This run uses the IHP SG13G2 PDK with a modified .lib file. The gates' delay, capacitance and power values were changed, so the results differ from those of the original IHP SG13G2. The other PDK files (.lef, .gds, wire RC) are unchanged.

File: src/rtl/fetch_sequencer.sv
// fetch_sequencer: drives a one-cycle synchronous instruction ROM and buffers
// fetched words in a 2-entry FIFO toward decode, handling redirects and faults.
module fetch_sequencer #(
    parameter int                ADDR_W    = 32,
    parameter logic [ADDR_W-1:0] RESET_PC  = '0,
    parameter int                ROM_WORDS = 19
) (
    input  logic              clk,
    input  logic              rst_n,
    output logic [ADDR_W-1:0] o_rom_addr,
    input  logic [31:0]       i_rom_data,
    output logic              o_inst_valid,
    output logic [31:0]       o_inst_out,
    output logic [ADDR_W-1:0] o_inst_pc,
    input  logic              i_inst_ready,
    input  logic              i_redirect_valid,
    input  logic [ADDR_W-1:0] i_redirect_pc,
    output logic              o_fetch_fault
);
    localparam logic [0:0]        S_RUN    = 1'b0;
    localparam logic [0:0]        S_FAULT  = 1'b1;
    localparam logic [ADDR_W-1:0] PC_LIMIT = ADDR_W'(4 * ROM_WORDS);

    logic [0:0]        r_state;
    logic [ADDR_W-1:0] r_pc, r_inflight_pc, r_pc0, r_pc1;
    logic              r_inflight;
    logic [1:0]        r_occ;
    logic [31:0]       r_data0, r_data1;

    logic              w_run, w_redir, w_misalign, w_pop, w_push, w_room;
    logic              w_in_range, w_issue, w_oor;
    logic [2:0]        w_pending;
    logic [1:0]        w_tail;

    assign w_run      = r_state == S_RUN;
    // redirects are ignored once faulted, so they neither flush nor squash
    assign w_redir    = w_run & i_redirect_valid;
    assign w_misalign = w_redir & (|i_redirect_pc[1:0]);
    assign w_pop      = o_inst_valid & i_inst_ready;
    assign w_push     = r_inflight & ~w_redir;
    assign w_pending  = {1'b0, r_occ} + {2'b0, r_inflight} - {2'b0, w_pop};
    assign w_room     = w_pending < 3'd2;
    assign w_in_range = r_pc < PC_LIMIT;
    assign w_issue    = w_run & ~w_redir & w_room & w_in_range;
    assign w_oor      = w_run & ~w_redir & w_room & ~w_in_range;
    assign w_tail     = r_occ - {1'b0, w_pop};

    assign o_rom_addr    = r_pc;
    assign o_inst_valid  = r_occ != 2'd0;
    assign o_inst_out    = r_data0;
    assign o_inst_pc     = r_pc0;
    assign o_fetch_fault = r_state == S_FAULT;

    always_ff @(posedge clk or negedge rst_n) begin
        if (!rst_n) begin
            r_state       <= S_RUN;
            r_pc          <= RESET_PC;
            r_inflight    <= 1'b0;
            r_inflight_pc <= '0;
            r_occ         <= 2'd0;
            r_data0       <= '0;
            r_data1       <= '0;
            r_pc0         <= '0;
            r_pc1         <= '0;
        end else begin
            r_inflight <= w_issue;
            if (w_issue) begin
                r_inflight_pc <= r_pc;
                r_pc          <= r_pc + ADDR_W'(4);
            end else if (w_redir && !w_misalign) begin
                r_pc <= i_redirect_pc;
            end
            if (w_misalign || w_oor)
                r_state <= S_FAULT;
            if (w_redir) begin
                r_occ <= 2'd0;
            end else begin
                r_occ <= w_tail + {1'b0, w_push};
                if (w_pop && r_occ == 2'd2) begin
                    r_data0 <= r_data1;
                    r_pc0   <= r_pc1;
                end
                if (w_push && w_tail == 2'd0) begin
                    r_data0 <= i_rom_data;
                    r_pc0   <= r_inflight_pc;
                end
                if (w_push && w_tail == 2'd1) begin
                    r_data1 <= i_rom_data;
                    r_pc1   <= r_inflight_pc;
                end
            end
        end
    end
endmodule

File: config.mk
export PLATFORM = ihp-sg13g2
export DESIGN_NAME = fetch_sequencer
export DESIGN_NICKNAME = d
export VERILOG_FILES = /design/src/rtl/fetch_sequencer.sv
export SDC_FILE = /design/constraint.sdc
export NUM_CORES = 1
export LEC_CHECK = 0
export BUFFER_PORTS_ARGS = -buffer_cell sg13g2_buf_4
export CORE_MARGIN = 35
export CORE_UTILIZATION = 30
export CTS_CLUSTER_SIZE = 4
export DETAILED_ROUTE_END_ITERATION = 10
export LIB_FILES = /design/modified/sg13g2_stdcell_typ_1p20V_25C.lib
export PLACE_DENSITY = 0.54
export SLEW_MARGIN = 20
export SYNTH_ARGS = -nofsm -noshare
export SYNTH_HDL_FRONTEND = slang
export SYNTH_SLANG_ARGS = --single-unit
File: constraint.sdc
create_clock -name clk -period 3.6 [get_ports clk]
set_clock_uncertainty 0.15 [all_clocks]
set_input_delay 0.9 -clock clk [delete_from_list [all_inputs] [get_ports clk]]
set_output_delay 0.9 -clock clk [all_outputs]
set_load 0.05 [all_outputs]
File: ihp-sg13g2_excerpts/config.mk
# Some lines of ihp-sg13g2/config.mk
# A value set with ?= is a default, which the design's own settings replace.
export DONT_USE_CELLS += \
sg13g2_lgcp_1 \
sg13g2_sighold \
sg13g2_slgcp_1 \
sg13g2_dfrbp_2
export MIN_ROUTING_LAYER    ?= Metal2
export MAX_ROUTING_LAYER    ?= Metal5
File: ihp-sg13g2_excerpts/tech.lef
# Some lines of ihp-sg13g2/lef/sg13g2_tech.lef
LAYER Metal2
  TYPE ROUTING ;
  DIRECTION VERTICAL ;
  PITCH 0.48 ;
  WIDTH 0.20 ;
END Metal2
LAYER Metal3
  TYPE ROUTING ;
  DIRECTION HORIZONTAL ;
  PITCH 0.42 ;
  WIDTH 0.20 ;
END Metal3
LAYER Metal4
  TYPE ROUTING ;
  DIRECTION VERTICAL ;
  PITCH 0.48 ;
  WIDTH 0.20 ;
END Metal4
LAYER Metal5
  TYPE ROUTING ;
  DIRECTION HORIZONTAL ;
  PITCH 0.42 ;
  WIDTH 0.20 ;
END Metal5
# Some lines of ihp-sg13g2/lef/sg13g2_stdcell.lef
SITE CoreSite
  CLASS CORE ;
  SIZE 0.48 BY 3.78 ;
END CoreSite
File: ihp-sg13g2_excerpts/setRC.tcl
# Some lines of ihp-sg13g2/setRC.tcl
# kohm/um and pF/um, for estimates until the routed wires are extracted.
set_layer_rc -layer Metal2 -resistance 2.53519E-03 -capacitance 1.69121E-04
set_layer_rc -layer Metal3 -resistance 1.54329E-03 -capacitance 1.82832E-04
set_layer_rc -layer Metal4 -resistance 6.31424E-04 -capacitance 1.66454E-04
set_layer_rc -layer Metal5 -resistance 6.84051E-04 -capacitance 8.57431E-05
set_wire_rc -signal -resistance 2.07259E-03 -capacitance 1.73072E-04
set_wire_rc -clock -resistance 2.48603E-03 -capacitance 1.44812E-04
File: ihp-sg13g2_excerpts/modified/cells.lib
/* modified .lib (not the original values) */
/* An excerpt, not the whole library; the values are the modified ones that the flow read. Cells:
   for some kinds of gate, the type with the most instances after synthesis. It also covers part of
   the worst setup path after layout. Some of that path's arcs have their delay table, with only the
   index points near the path's slews and loads. Where several tables fit an arc's edges, the
   slowest sets its delay; tables that set no delay on this path are left out. The other tables are
   samples, cut to their first index points. Other cells, attributes and tables are omitted. */
/* /design/modified/sg13g2_stdcell_typ_1p20V_25C.lib (modified) */
library (sg13g2_stdcell_typ_1p20V_25C) {
  delay_model : table_lookup;
  capacitive_load_unit (1,pf);
  leakage_power_unit : "1pW";
  time_unit : "1ns";
  voltage_unit : "1V";
  input_threshold_pct_fall : 50;
  input_threshold_pct_rise : 50;
  nom_voltage : 1.2;
  output_threshold_pct_fall : 50;
  output_threshold_pct_rise : 50;
  slew_lower_threshold_pct_fall : 20;
  slew_lower_threshold_pct_rise : 20;
  slew_upper_threshold_pct_fall : 80;
  slew_upper_threshold_pct_rise : 80;
  power_lut_template (POWER_7x7ds1) {
    variable_1 : input_transition_time;
    variable_2 : total_output_net_capacitance;
  }
  lu_table_template (TIMING_DELAY_7x7ds1) {
    variable_1 : input_net_transition;
    variable_2 : total_output_net_capacitance;
  }
  power_lut_template (passive_POWER_7x1ds1) {
    variable_1 : input_transition_time;
  }
  cell (sg13g2_a22oi_1) {
    area : 10.8486;
    cell_leakage_power : 66.6552;
    pin (Y) {
      direction : "output";
      function : "!((A1*A2)+(B1*B2))";
      max_capacitance : 0.3;
      timing () {
        related_pin : "A2";
        timing_sense : negative_unate;
        timing_type : combinational;
        when : "(A1 * B1)";
        cell_fall (TIMING_DELAY_7x7ds1) {
          index_1 ("0.0966, 0.174");
          index_2 ("0.001, 0.0234");
          values ( \
            "0.0856425, 0.196946", \
            "0.108029, 0.232545" \
          );
        }
      }
      internal_power () {
        related_pin : "B2";
        rise_power (POWER_7x7ds1) {
          index_1 ("0.0186, 0.0966, 0.174");
          index_2 ("0.001, 0.0234, 0.039");
          values ( \
            "0.00225358, 0.00246638, 0.0024561", \
            "0.00202296, 0.00226946, 0.00232207", \
            "0.0020686, 0.00225255, 0.00224512" \
          );
        }
      }
    }
    pin (A1) {
      direction : "input";
      capacitance : 0.00360019;
    }
    pin (A2) {
      direction : "input";
      capacitance : 0.003591;
    }
    pin (B1) {
      direction : "input";
      capacitance : 0.00352393;
    }
    pin (B2) {
      direction : "input";
      capacitance : 0.00349785;
    }
  }
  cell (sg13g2_and2_1) {
    area : 9.072;
    cell_leakage_power : 94.9509;
    pin (X) {
      direction : "output";
      function : "(A*B)";
      max_capacitance : 0.3;
      timing () {
        related_pin : "A";
        timing_sense : positive_unate;
        timing_type : combinational;
        cell_rise (TIMING_DELAY_7x7ds1) {
          index_1 ("0.0186, 0.0966, 0.174");
          index_2 ("0.001, 0.0234");
          values ( \
            "0.0550269, 0.112118", \
            "0.0817444, 0.139643", \
            "0.0992771, 0.157862" \
          );
        }
      }
    }
    pin (A) {
      direction : "input";
      capacitance : 0.00264426;
    }
    pin (B) {
      direction : "input";
      capacitance : 0.00263756;
    }
  }
  cell (sg13g2_buf_1) {
    area : 7.2576;
    cell_leakage_power : 59.5712;
    pin (X) {
      direction : "output";
      function : "A";
      max_capacitance : 0.3;
      timing () {
        related_pin : "A";
        timing_sense : positive_unate;
        timing_type : combinational;
        cell_rise (TIMING_DELAY_7x7ds1) {
          index_1 ("0.0966, 0.174, 0.3294");
          index_2 ("0.0234, 0.039, 0.0648");
          values ( \
            "0.134305, 0.173588, 0.238221", \
            "0.153701, 0.192909, 0.257651", \
            "0.182434, 0.221567, 0.286017" \
          );
        }
      }
    }
    pin (A) {
      direction : "input";
      capacitance : 0.00291977;
    }
  }
  cell (sg13g2_dfrbpq_1) {
    area : 48.9888;
    cell_leakage_power : 275.679;
    pin (Q) {
      direction : "output";
      function : "IQ";
      max_capacitance : 0.3;
      timing () {
        related_pin : "CLK";
        timing_sense : non_unate;
        timing_type : rising_edge;
        cell_rise (TIMING_DELAY_7x7ds1) {
          index_1 ("0.0186, 0.0966, 0.174");
          index_2 ("0.001, 0.0234");
          values ( \
            "0.139118, 0.197185", \
            "0.172556, 0.231135", \
            "0.195401, 0.253873" \
          );
        }
      }
    }
    pin (CLK) {
      direction : "input";
      capacitance : 0.00254811;
      internal_power () {
        rise_power (passive_POWER_7x1ds1) {
          index_1 ("0.0186, 0.0966, 0.174");
          values ( \
            "0.0125934, 0.012153, 0.0121831" \
          );
        }
      }
    }
    pin (D) {
      direction : "input";
      capacitance : 0.00130605;
    }
    pin (RESET_B) {
      direction : "input";
      capacitance : 0.00467973;
    }
    ff (IQ,IQN) {
      clear : "RESET_B'";
      clocked_on : "CLK";
      next_state : "D";
    }
  }
  cell (sg13g2_inv_1) {
    area : 5.4432;
    cell_leakage_power : 35.9118;
    pin (Y) {
      direction : "output";
      function : "!(A)";
      max_capacitance : 0.3;
      timing () {
        related_pin : "A";
        timing_sense : negative_unate;
        timing_type : combinational;
        cell_rise (TIMING_DELAY_7x7ds1) {
          index_1 ("0.0186, 0.0966");
          index_2 ("0.001, 0.0234");
          values ( \
            "0.01748, 0.0721624", \
            "0.0338584, 0.108272" \
          );
        }
      }
    }
    pin (A) {
      direction : "input";
      capacitance : 0.00326889;
    }
  }
  cell (sg13g2_mux2_1) {
    area : 18.144;
    cell_leakage_power : 91.1454;
    pin (X) {
      direction : "output";
      function : "(!S*A0)+(S*A1)";
      max_capacitance : 0.3;
      timing () {
        related_pin : "A0";
        timing_sense : positive_unate;
        timing_type : combinational;
        cell_rise (TIMING_DELAY_7x7ds1) {
          index_1 ("0.0186, 0.0966, 0.174");
          index_2 ("0.001, 0.0234");
          values ( \
            "0.0762072, 0.144328", \
            "0.110464, 0.178905", \
            "0.133775, 0.203078" \
          );
        }
      }
      internal_power () {
        related_pin : "S";
        rise_power (POWER_7x7ds1) {
          index_1 ("0.0186, 0.0966, 0.174");
          index_2 ("0.001, 0.0234, 0.039");
          values ( \
            "0.00698911, 0.00728217, 0.00730335", \
            "0.00691878, 0.00719698, 0.00724195", \
            "0.00689476, 0.00711844, 0.00716587" \
          );
        }
      }
    }
    pin (A0) {
      direction : "input";
      capacitance : 0.00294738;
    }
    pin (A1) {
      direction : "input";
      capacitance : 0.00305769;
    }
    pin (S) {
      direction : "input";
      capacitance : 0.00535333;
    }
  }
  cell (sg13g2_nand2_1) {
    area : 7.2576;
    cell_leakage_power : 31.6858;
    pin (Y) {
      direction : "output";
      function : "!(A*B)";
      max_capacitance : 0.3;
    }
    pin (A) {
      direction : "input";
      capacitance : 0.00372285;
    }
    pin (B) {
      direction : "input";
      capacitance : 0.00384177;
    }
  }
  cell (sg13g2_nand2b_1) {
    area : 9.072;
    pin (Y) {
      direction : "output";
      function : "!(!A_N*B)";
      max_capacitance : 0.3;
      timing () {
        related_pin : "B";
        timing_sense : negative_unate;
        timing_type : combinational;
        cell_rise (TIMING_DELAY_7x7ds1) {
          index_1 ("0.0186, 0.0966");
          index_2 ("0.001, 0.0234, 0.039");
          values ( \
            "0.0287724, 0.0995359, 0.147302", \
            "0.0575731, 0.147211, 0.196164" \
          );
        }
      }
    }
    pin (A_N) {
      direction : "input";
      capacitance : 0.00289241;
    }
    pin (B) {
      direction : "input";
      capacitance : 0.00390273;
    }
  }
  cell (sg13g2_nor2_1) {
    area : 7.2576;
    cell_leakage_power : 42.291;
    pin (Y) {
      direction : "output";
      function : "!(A+B)";
      max_capacitance : 0.3;
    }
    pin (A) {
      direction : "input";
      capacitance : 0.00377044;
    }
    pin (B) {
      direction : "input";
      capacitance : 0.00361963;
    }
  }
  cell (sg13g2_nor3_1) {
    area : 9.072;
    pin (Y) {
      direction : "output";
      function : "!(A+B+C)";
      max_capacitance : 0.3;
      timing () {
        related_pin : "C";
        timing_sense : negative_unate;
        timing_type : combinational;
        cell_rise (TIMING_DELAY_7x7ds1) {
          index_1 ("0.0186, 0.0966");
          index_2 ("0.001, 0.0234, 0.039");
          values ( \
            "0.0511221, 0.23799, 0.365041", \
            "0.074333, 0.265348, 0.392897" \
          );
        }
      }
    }
    pin (A) {
      direction : "input";
      capacitance : 0.00373362;
    }
    pin (B) {
      direction : "input";
      capacitance : 0.0037476;
    }
    pin (C) {
      direction : "input";
      capacitance : 0.00359446;
    }
  }
  cell (sg13g2_o21ai_1) {
    area : 9.072;
    cell_leakage_power : 69.652;
    pin (Y) {
      direction : "output";
      function : "!((A1+A2)*B1)";
      max_capacitance : 0.3;
      timing () {
        related_pin : "B1";
        timing_sense : negative_unate;
        timing_type : combinational;
        when : "(!A1 * A2)";
        cell_rise (TIMING_DELAY_7x7ds1) {
          index_1 ("0.0186, 0.0966");
          index_2 ("0.001, 0.0234");
          values ( \
            "0.0280461, 0.111133", \
            "0.0534914, 0.157564" \
          );
        }
      }
    }
    pin (A1) {
      direction : "input";
      capacitance : 0.0032704;
    }
    pin (A2) {
      direction : "input";
      capacitance : 0.00324038;
    }
    pin (B1) {
      direction : "input";
      capacitance : 0.00311334;
    }
  }
  cell (sg13g2_or3_1) {
    area : 12.7008;
    cell_leakage_power : 62.1807;
    pin (X) {
      direction : "output";
      function : "(A+B+C)";
      max_capacitance : 0.3;
      timing () {
        related_pin : "A";
        timing_sense : positive_unate;
        timing_type : combinational;
        cell_rise (TIMING_DELAY_7x7ds1) {
          index_1 ("0.0186, 0.0966, 0.174");
          index_2 ("0.001, 0.0234, 0.039");
          values ( \
            "0.0555185, 0.113689, 0.15128", \
            "0.0906801, 0.14919, 0.186746", \
            "0.114586, 0.174035, 0.211558" \
          );
        }
      }
    }
    pin (A) {
      direction : "input";
      capacitance : 0.00241263;
    }
    pin (B) {
      direction : "input";
      capacitance : 0.0023507;
    }
    pin (C) {
      direction : "input";
      capacitance : 0.00223486;
    }
  }
  cell (sg13g2_xor2_1) {
    area : 14.5152;
    cell_leakage_power : 142.309;
    pin (X) {
      direction : "output";
      function : "(A^B)";
      max_capacitance : 0.3;
      timing () {
        related_pin : "A";
        timing_sense : non_unate;
        timing_type : combinational;
        cell_rise (TIMING_DELAY_7x7ds1) {
          index_1 ("0.0186, 0.0966, 0.174");
          index_2 ("0.001, 0.0234, 0.039");
          values ( \
            "0.071646, 0.232614, 0.34286", \
            "0.106554, 0.272996, 0.383601", \
            "0.127917, 0.306989, 0.41852" \
          );
        }
      }
    }
    pin (A) {
      direction : "input";
      capacitance : 0.00735395;
    }
    pin (B) {
      direction : "input";
      capacitance : 0.00657358;
    }
  }
}
The following results are with the modified .lib, not the original.
-- Yosys cells after proc, flatten, opt, wreduce, memory -nomap -nowiden
Index checks and enable logic that the tools add are counted.
- muxes and demuxes: 7
- $add $sub $neg: 5
- reductions and logical operators: 13
- $lt $le $gt $ge: 2
- bitwise operators: 11
- eq/ne operators: 2
- operators by type and width (cell ; count):
    two-way mux 32 bit ; 6
    adder 32 x 3 -> 32 bit (second input constant) ; 1
    less-than comparator 32 x 7 -> 1 bit (second input constant) ; 1
    bitwise AND 1 bit ; 8
    nonzero test 2 bit ; 3
    logical AND 1 bit ; 4
    AND reduction 2 bit ; 2
    adder 2 x 1 -> 3 bit ; 1
    less-than comparator 3 x 2 -> 1 bit (second input constant) ; 1
    NOT 1 bit ; 3
    subtractor 3 x 1 -> 3 bit ; 1
    adder 2 x 1 -> 2 bit ; 1
    equality test 2 x 1 -> 1 bit (second input constant) ; 1
    equality test 2 bit (second input constant) ; 1
    zero test 2 bit ; 1
    two-way mux 2 bit ; 1
    OR reduction 2 bit ; 1
    subtractor 2 x 1 -> 2 bit ; 1
    zero test 1 bit ; 1
    logical OR 1 bit ; 1
- bits of input ports: 68
- register bits: 196
- logic and storage cells: 49

-- Logic depth before layout (Yosys ltp)
- depth after elaboration: 7
- mapped depth: 7

-- Worst setup path before layout
Ideal clock, no wire load.
- kind: input -> register
- start point: input port i_redirect_valid
- end point: register r_pc1[0]
- buffers on the path: 2
- arrival time: 1.754 ns
- path slack: 1.588 ns
- stages on the path: 6
- cells stage by stage: nand2b_1 > nand2_1 > nand2b_1 > buf_1 > buf_1 > mux2_1
- longest elaborated chain between the ends: 5
- ends and longest elaborated chain (element ; RTL line ; RTL):
    start, declared ; 16 ; input logic i_redirect_valid,
    bitwise AND 1 bit (*) ; 37 ; assign w_redir = w_run & i_redirect_valid;
    NOT 1 bit (no line) (*) ; -- ;
    bitwise AND 1 bit ; 40 ; assign w_push = r_inflight & ~w_redir;
    logical AND 1 bit ; 87 ; if (w_push && w_tail == 2'd1) begin
    AND reduction 2 bit (no line) (*) ; -- ;
    end signal, assigned ; 89 ; r_pc1 <= r_inflight_pc;
    end, declared ; 25 ; logic [ADDR_W-1:0] r_pc, r_inflight_pc, r_pc0, r_pc1;
Every way passes the cells marked *; elsewhere a longest branch is shown, timed or not.
A chain may end at the register's enable or synchronous reset.

-- Final worst setup path
- start point: input port i_redirect_valid
- end point: register r_data0[3] (netlist: o_inst_out[3])
- longest elaborated chain between the ends: 6
- elaborated cells between the ends (all ways): 7
- classes of those cells: mux (1); bitwise (3); reduce/logical (3)
- ends and longest elaborated chain (element ; RTL line ; RTL):
    bitwise AND 1 bit (*) ; 37 ;
    NOT 1 bit (no line) (*) ; -- ;
    bitwise AND 1 bit ; 40 ;
    logical AND 1 bit ; 83 ; if (w_push && w_tail == 2'd0) begin
    nonzero test 2 bit (no line) ; -- ;
    AND reduction 2 bit (no line) ; -- ;
    end signal, assigned ; 80 ; r_data0 <= r_data1;
    end signal, assigned ; 84 ; r_data0 <= i_rom_data;
    end, declared ; 28 ; logic [31:0] r_data0, r_data1;
Marks and branches as above.

-- The excerpt's cells in the synthesized netlist
- cells by type (library cell ; count ; area of all instances (um^2)):
    dfrbpq_1 ; 196 ; 9601.8
    mux2_1 ; 96 ; 1741.8
    o21ai_1 ; 71 ; 644.1
    inv_1 ; 68 ; 370.1
    a22oi_1 ; 64 ; 694.3
    buf_1 ; 36 ; 261.3
    and2_1 ; 30 ; 272.2
    nand2_1 ; 9 ; 65.3
    or3_1 ; 5 ; 63.5
    nor2_1 ; 5 ; 36.3
    nor3_1 ; 4 ; 36.3
    nand2b_1 ; 3 ; 27.2
    xor2_1 ; 1 ; 14.5
    other types (13) ; 34 ; 413.7
    all cells ; 622 ; 14242.4

-- Worst setup path after layout, arc by arc
Extracted parasitics: loads include the wires, and delays are computed at the effective capacitance, not at the whole load.
- kind: input -> register
- arrival at the input port: 0.9000 ns
- arc by arc (library cell ; timing arc ; transitions ; input wire delay (ns) ; input transition (ns) ; fanout ; output load (pF) ; arc delay (ns)):
    buf_4 ; A to X ; fall to fall ; 0.0004 ; 0.0007 ; 5 ; 0.0232 ; 0.0622
    nand2b_1 ; B to Y ; fall to rise ; 0.0002 ; 0.0278 ; 6 ; 0.0238 ; 0.1062
    nand2_1 ; B to Y ; rise to fall ; 0.0003 ; 0.1183 ; 2 ; 0.0078 ; 0.1071
    nor3_1 ; C to Y ; fall to rise ; 0.0001 ; 0.0753 ; 2 ; 0.0062 ; 0.1118
    buf_1 ; A to X ; rise to rise ; 0.0000 ; 0.1103 ; 7 ; 0.0345 ; 0.1654
    buf_1 ; A to X ; rise to rise ; 0.0005 ; 0.1317 ; 8 ; 0.0442 ; 0.1948
    buf_1 ; A to X ; rise to rise ; 0.0006 ; 0.1664 ; 8 ; 0.0539 ; 0.2270
    buf_1 ; A to X ; rise to rise ; 0.0025 ; 0.2018 ; 7 ; 0.0349 ; 0.1873
    buf_1 ; A to X ; rise to rise ; 0.0008 ; 0.1335 ; 5 ; 0.0282 ; 0.1554
    a22oi_1 ; A2 to Y ; rise to fall ; 0.0002 ; 0.1090 ; 1 ; 0.0041 ; 0.1049
    o21ai_1 ; B1 to Y ; fall to rise ; 0.0000 ; 0.0642 ; 1 ; 0.0024 ; 0.0489
- arrival time: 2.3768 ns
- required time: 3.6957 ns
- path slack: 1.3189 ns

The following results are with the modified .lib, not the original.
==> results.md <==
- Status: finished with violations
- Failing checks: fanout limit
- Final Hold Fails: 0
- Cell area after layout: 0.0185 mm^2
- Worst reg2reg path depth: 10
- Non-filler cells in the finished layout: 884
- Root buffer selected by CTS: buf_8
- Pins over their fanout limit: 1
- Die Width: 288 um
- Levels on crit path: 11
- Vias in the first global route: 6170
- Overall Power: 6.51 mW
- CTS buffer count: 49
- Largest net degree at the start of global routing: 17
- # DRC: 0
- CP bufs+invs: 6
- Layout area overhead: 29.8%
- Setup-failing EPs final: 0
- Top FF cell, synth: dfrbpq_1
- Slew Viols, Final: 0
- Die Footprint: 0.0829 mm^2
- Critical path peak fanout: 8
- Crit-path cells: buf_4 > nand2b_1 > nand2_1 > nor3_1 > buf_1 > buf_1 > buf_1 > buf_1 > buf_1 > a22oi_1 > o21ai_1
- H-tree levels: 5
- Metal2 usage: 9.73%
- GR Layer Usage Metal4: 0%
- Grt peak-use layer: Metal3
- CP startpoint: i_redirect_valid
- Mapped Area: 0.0142 mm^2
- WL/cell: 35.1 um
- Die H: 288 um
- WP data required: 3.70 ns
- Max Fclk: 0.438 GHz
- Top delay family on crit path: buffers and inverters
- GR Metal3 Demand/Resource: 9.79%
- Tcrit/Tclk final: 63.4%
- Post-synth cell types: 26
- Crit-path max cell delay: 0.23 ns
- Crit-path most repeated cell: buf_1
- Post-synthesis sequential area ratio: 67.4%
- CP Class: in -> reg
- Crit path DAT: 2.38 ns
- Total Nets Final: 950
- Syn Area/Cell: 22.9 um^2
- Total of warnings raised by yosys: 1
- Clock transition at path regs: 0.02 ns
- Setup TNS: 0 ns
- Crit path capture: o_inst_out[3]
- Post CTS Setup Buffer Count: 0
- VDD IR max: 0.00502 V
- Max cap viols: 0
- R2R Path End: o_inst_out[3]
- Worst r2r src: o_fetch_fault
- Ranking of synthesized cells by area: dfrbpq_1 (67%), mux2_1 (12%), a22oi_1 (4.9%)
- Cells after DPL: 831
- Yosys reg bits: 196
- Placeable Area: 0.0460 mm^2
- Slew margin rel.: 72.2%
- Mapped Cells: 622
- Pre-CTS WS: 0.930 ns
- Post-route ant nets: 0
- TritonCTS clock tree: built
- Io pins: 166
- Clock Tree Buf Depth: 3
- Clock latency on the worst-skew pair: 0.37 ns
- Initial Utilization: 30.9%
- HP Class: reg -> reg
- DR vias/cell: 6.11
- Remaining Overflow, GRT: 0
- ANT cells: 0
- CTS hold repair buffers: 0
- Final Wtd Congestion: 0.571
- Clock Sinks: 196
- 1st-iter DRT viols: 149
- Via count: 5404
- Resized Gates After CTS: 0
- Startpoint types: input pin
- Tmin final: 2.28 ns
- First-pass DRT Iterations: 4
- Well Taps: 0
- Wirelength, routed: 31000 um
- Worst path slowest cell: buf_1
- DP HPWL: 24300 um
- Top cell type's share of synthesized area: 67.4%
- GRT Overall Usage: 4.90%
- RSZ-0062 raised after global routing: no
- Synth area leader: dfrbpq_1
- Pwr Density: 352 mW/mm^2
- Slew of the pin with the lowest slew margin: 0.697 ns
- Row count: 56
- P_leak: 889 nW
- Antenna violations before repair: 0
- Final WS setup: 1.32 ns
- Layout cell share with drive strength beyond 1: 24.9%
- Top cells by count, synth: dfrbpq_1 (196), mux2_1 (96), o21ai_1 (71)
- First-pass GRT wire length: 45400 um
- Post-Place Cell Area: 0.0170 mm^2
- Port Buffer Count: 165
- Endpoint class of the critical path: flop
- Top-count cell post-synth: dfrbpq_1
- FF-to-FF setup slack: 1.65 ns
- Net Count, Synth: 690
cell usage in the layout, fill, tap and decap left out, drive strengths merged, types with 4 or more instances in the layout:
cell | netlist | layout
buf | 37 | 299
dfrbpq | 196 | 196
mux2 | 96 | 96
o21ai | 71 | 71
inv | 68 | 68
a22oi | 64 | 64
and2 | 30 | 30
nand2 | 10 | 10
nand4 | 8 | 8
nor3 | 6 | 6
nor2 | 5 | 5
or3 | 5 | 5
nor4 | 5 | 5
nand3 | 4 | 4
cell type report:
class | count | area [um^2]
Timing Repair Buffer | 246 | 2980
Sequential cell | 196 | 9600
Multi-Input combinational cell | 321 | 4000
Fill cell | 2738 | 27500
Clock buffer | 53 | 1530
Inverter | 68 | 370
worst min-delay path by stage:
stage / start / endpoint / slack (ns) / depth (start not counted)
2_1_floorplan: r_inflight_pc[10] / r_inflight_pc[10] / 0.08 / 1
6_report: r_inflight_pc[15] / r_inflight_pc[15] / 0.1 / 1
3_3_place_gp: r_inflight_pc[8] / r_inflight_pc[8] / 0.09 / 1
3_5_place_dp: r_inflight_pc[18] / r_inflight_pc[18] / 0.09 / 1
5_1_grt: r_inflight_pc[15] / r_inflight_pc[15] / 0.10 / 1
4_1_cts: r_inflight_pc[18] / r_inflight_pc[18] / 0.1 / 1
metal layers:
metal	share of wire, %	routed length, um
Metal2	44	13600
Metal3	56	17300
Metal4	0.23	70
Metal5	0	0
sequential cells by signal, summed over array words and instances, names as in the netlist:
signal and flops:
o_fetch_fault 1, o_inst_out 32, o_inst_pc 32, o_rom_addr 32, r_data1 32, r_inflight 1, r_inflight_pc 32, r_occ 2
r_pc1 32
power by group:
| group | internal (mW) | switching, mW |
|---|---|---|
| Clock | 1.51 | 0.706 |
| Sequential | 3.55 | 0.0765 |
| Combinational | 0.258 | 0.411 |
| Total | 5.32 | 1.19 |
worst reg2reg max path, stage delays in order, from the launching register on:
cell      delay (ns)
dfrbpq_1        0.21
nand2b_1        0.17
nand2_1         0.11
nor3_1          0.11
buf_1           0.17
buf_1           0.20
buf_1           0.23
buf_1           0.19
buf_1           0.16
a22oi_1         0.11
o21ai_1         0.05
metrics by stage:
| stage | hold slack, ns | utilization, % |
|---|---|---|
| 2_1_floorplan | 0.0825 | - |
| 3_3_place_gp | 0.0919 | 36.8 |
| 3_5_place_dp | 0.0936 | 36.8 |
| 4_1_cts | 0.0995 | 40.2 |
| 5_1_grt | 0.103 | 40.2 |
| 6_report | 0.0962 | 40.2 |
logic make-up after synthesis:
family                 share of synthesized area [%]
flip-flops                                      67.4
AO/OA/AOI/OAI                                   9.59
buffers and inverters                           4.54
multiplexers                                    12.2
AND/OR/NAND/NOR                                 6.13
XOR/XNOR                                       0.102
Note: power is estimated with default switching activity, not from simulation.
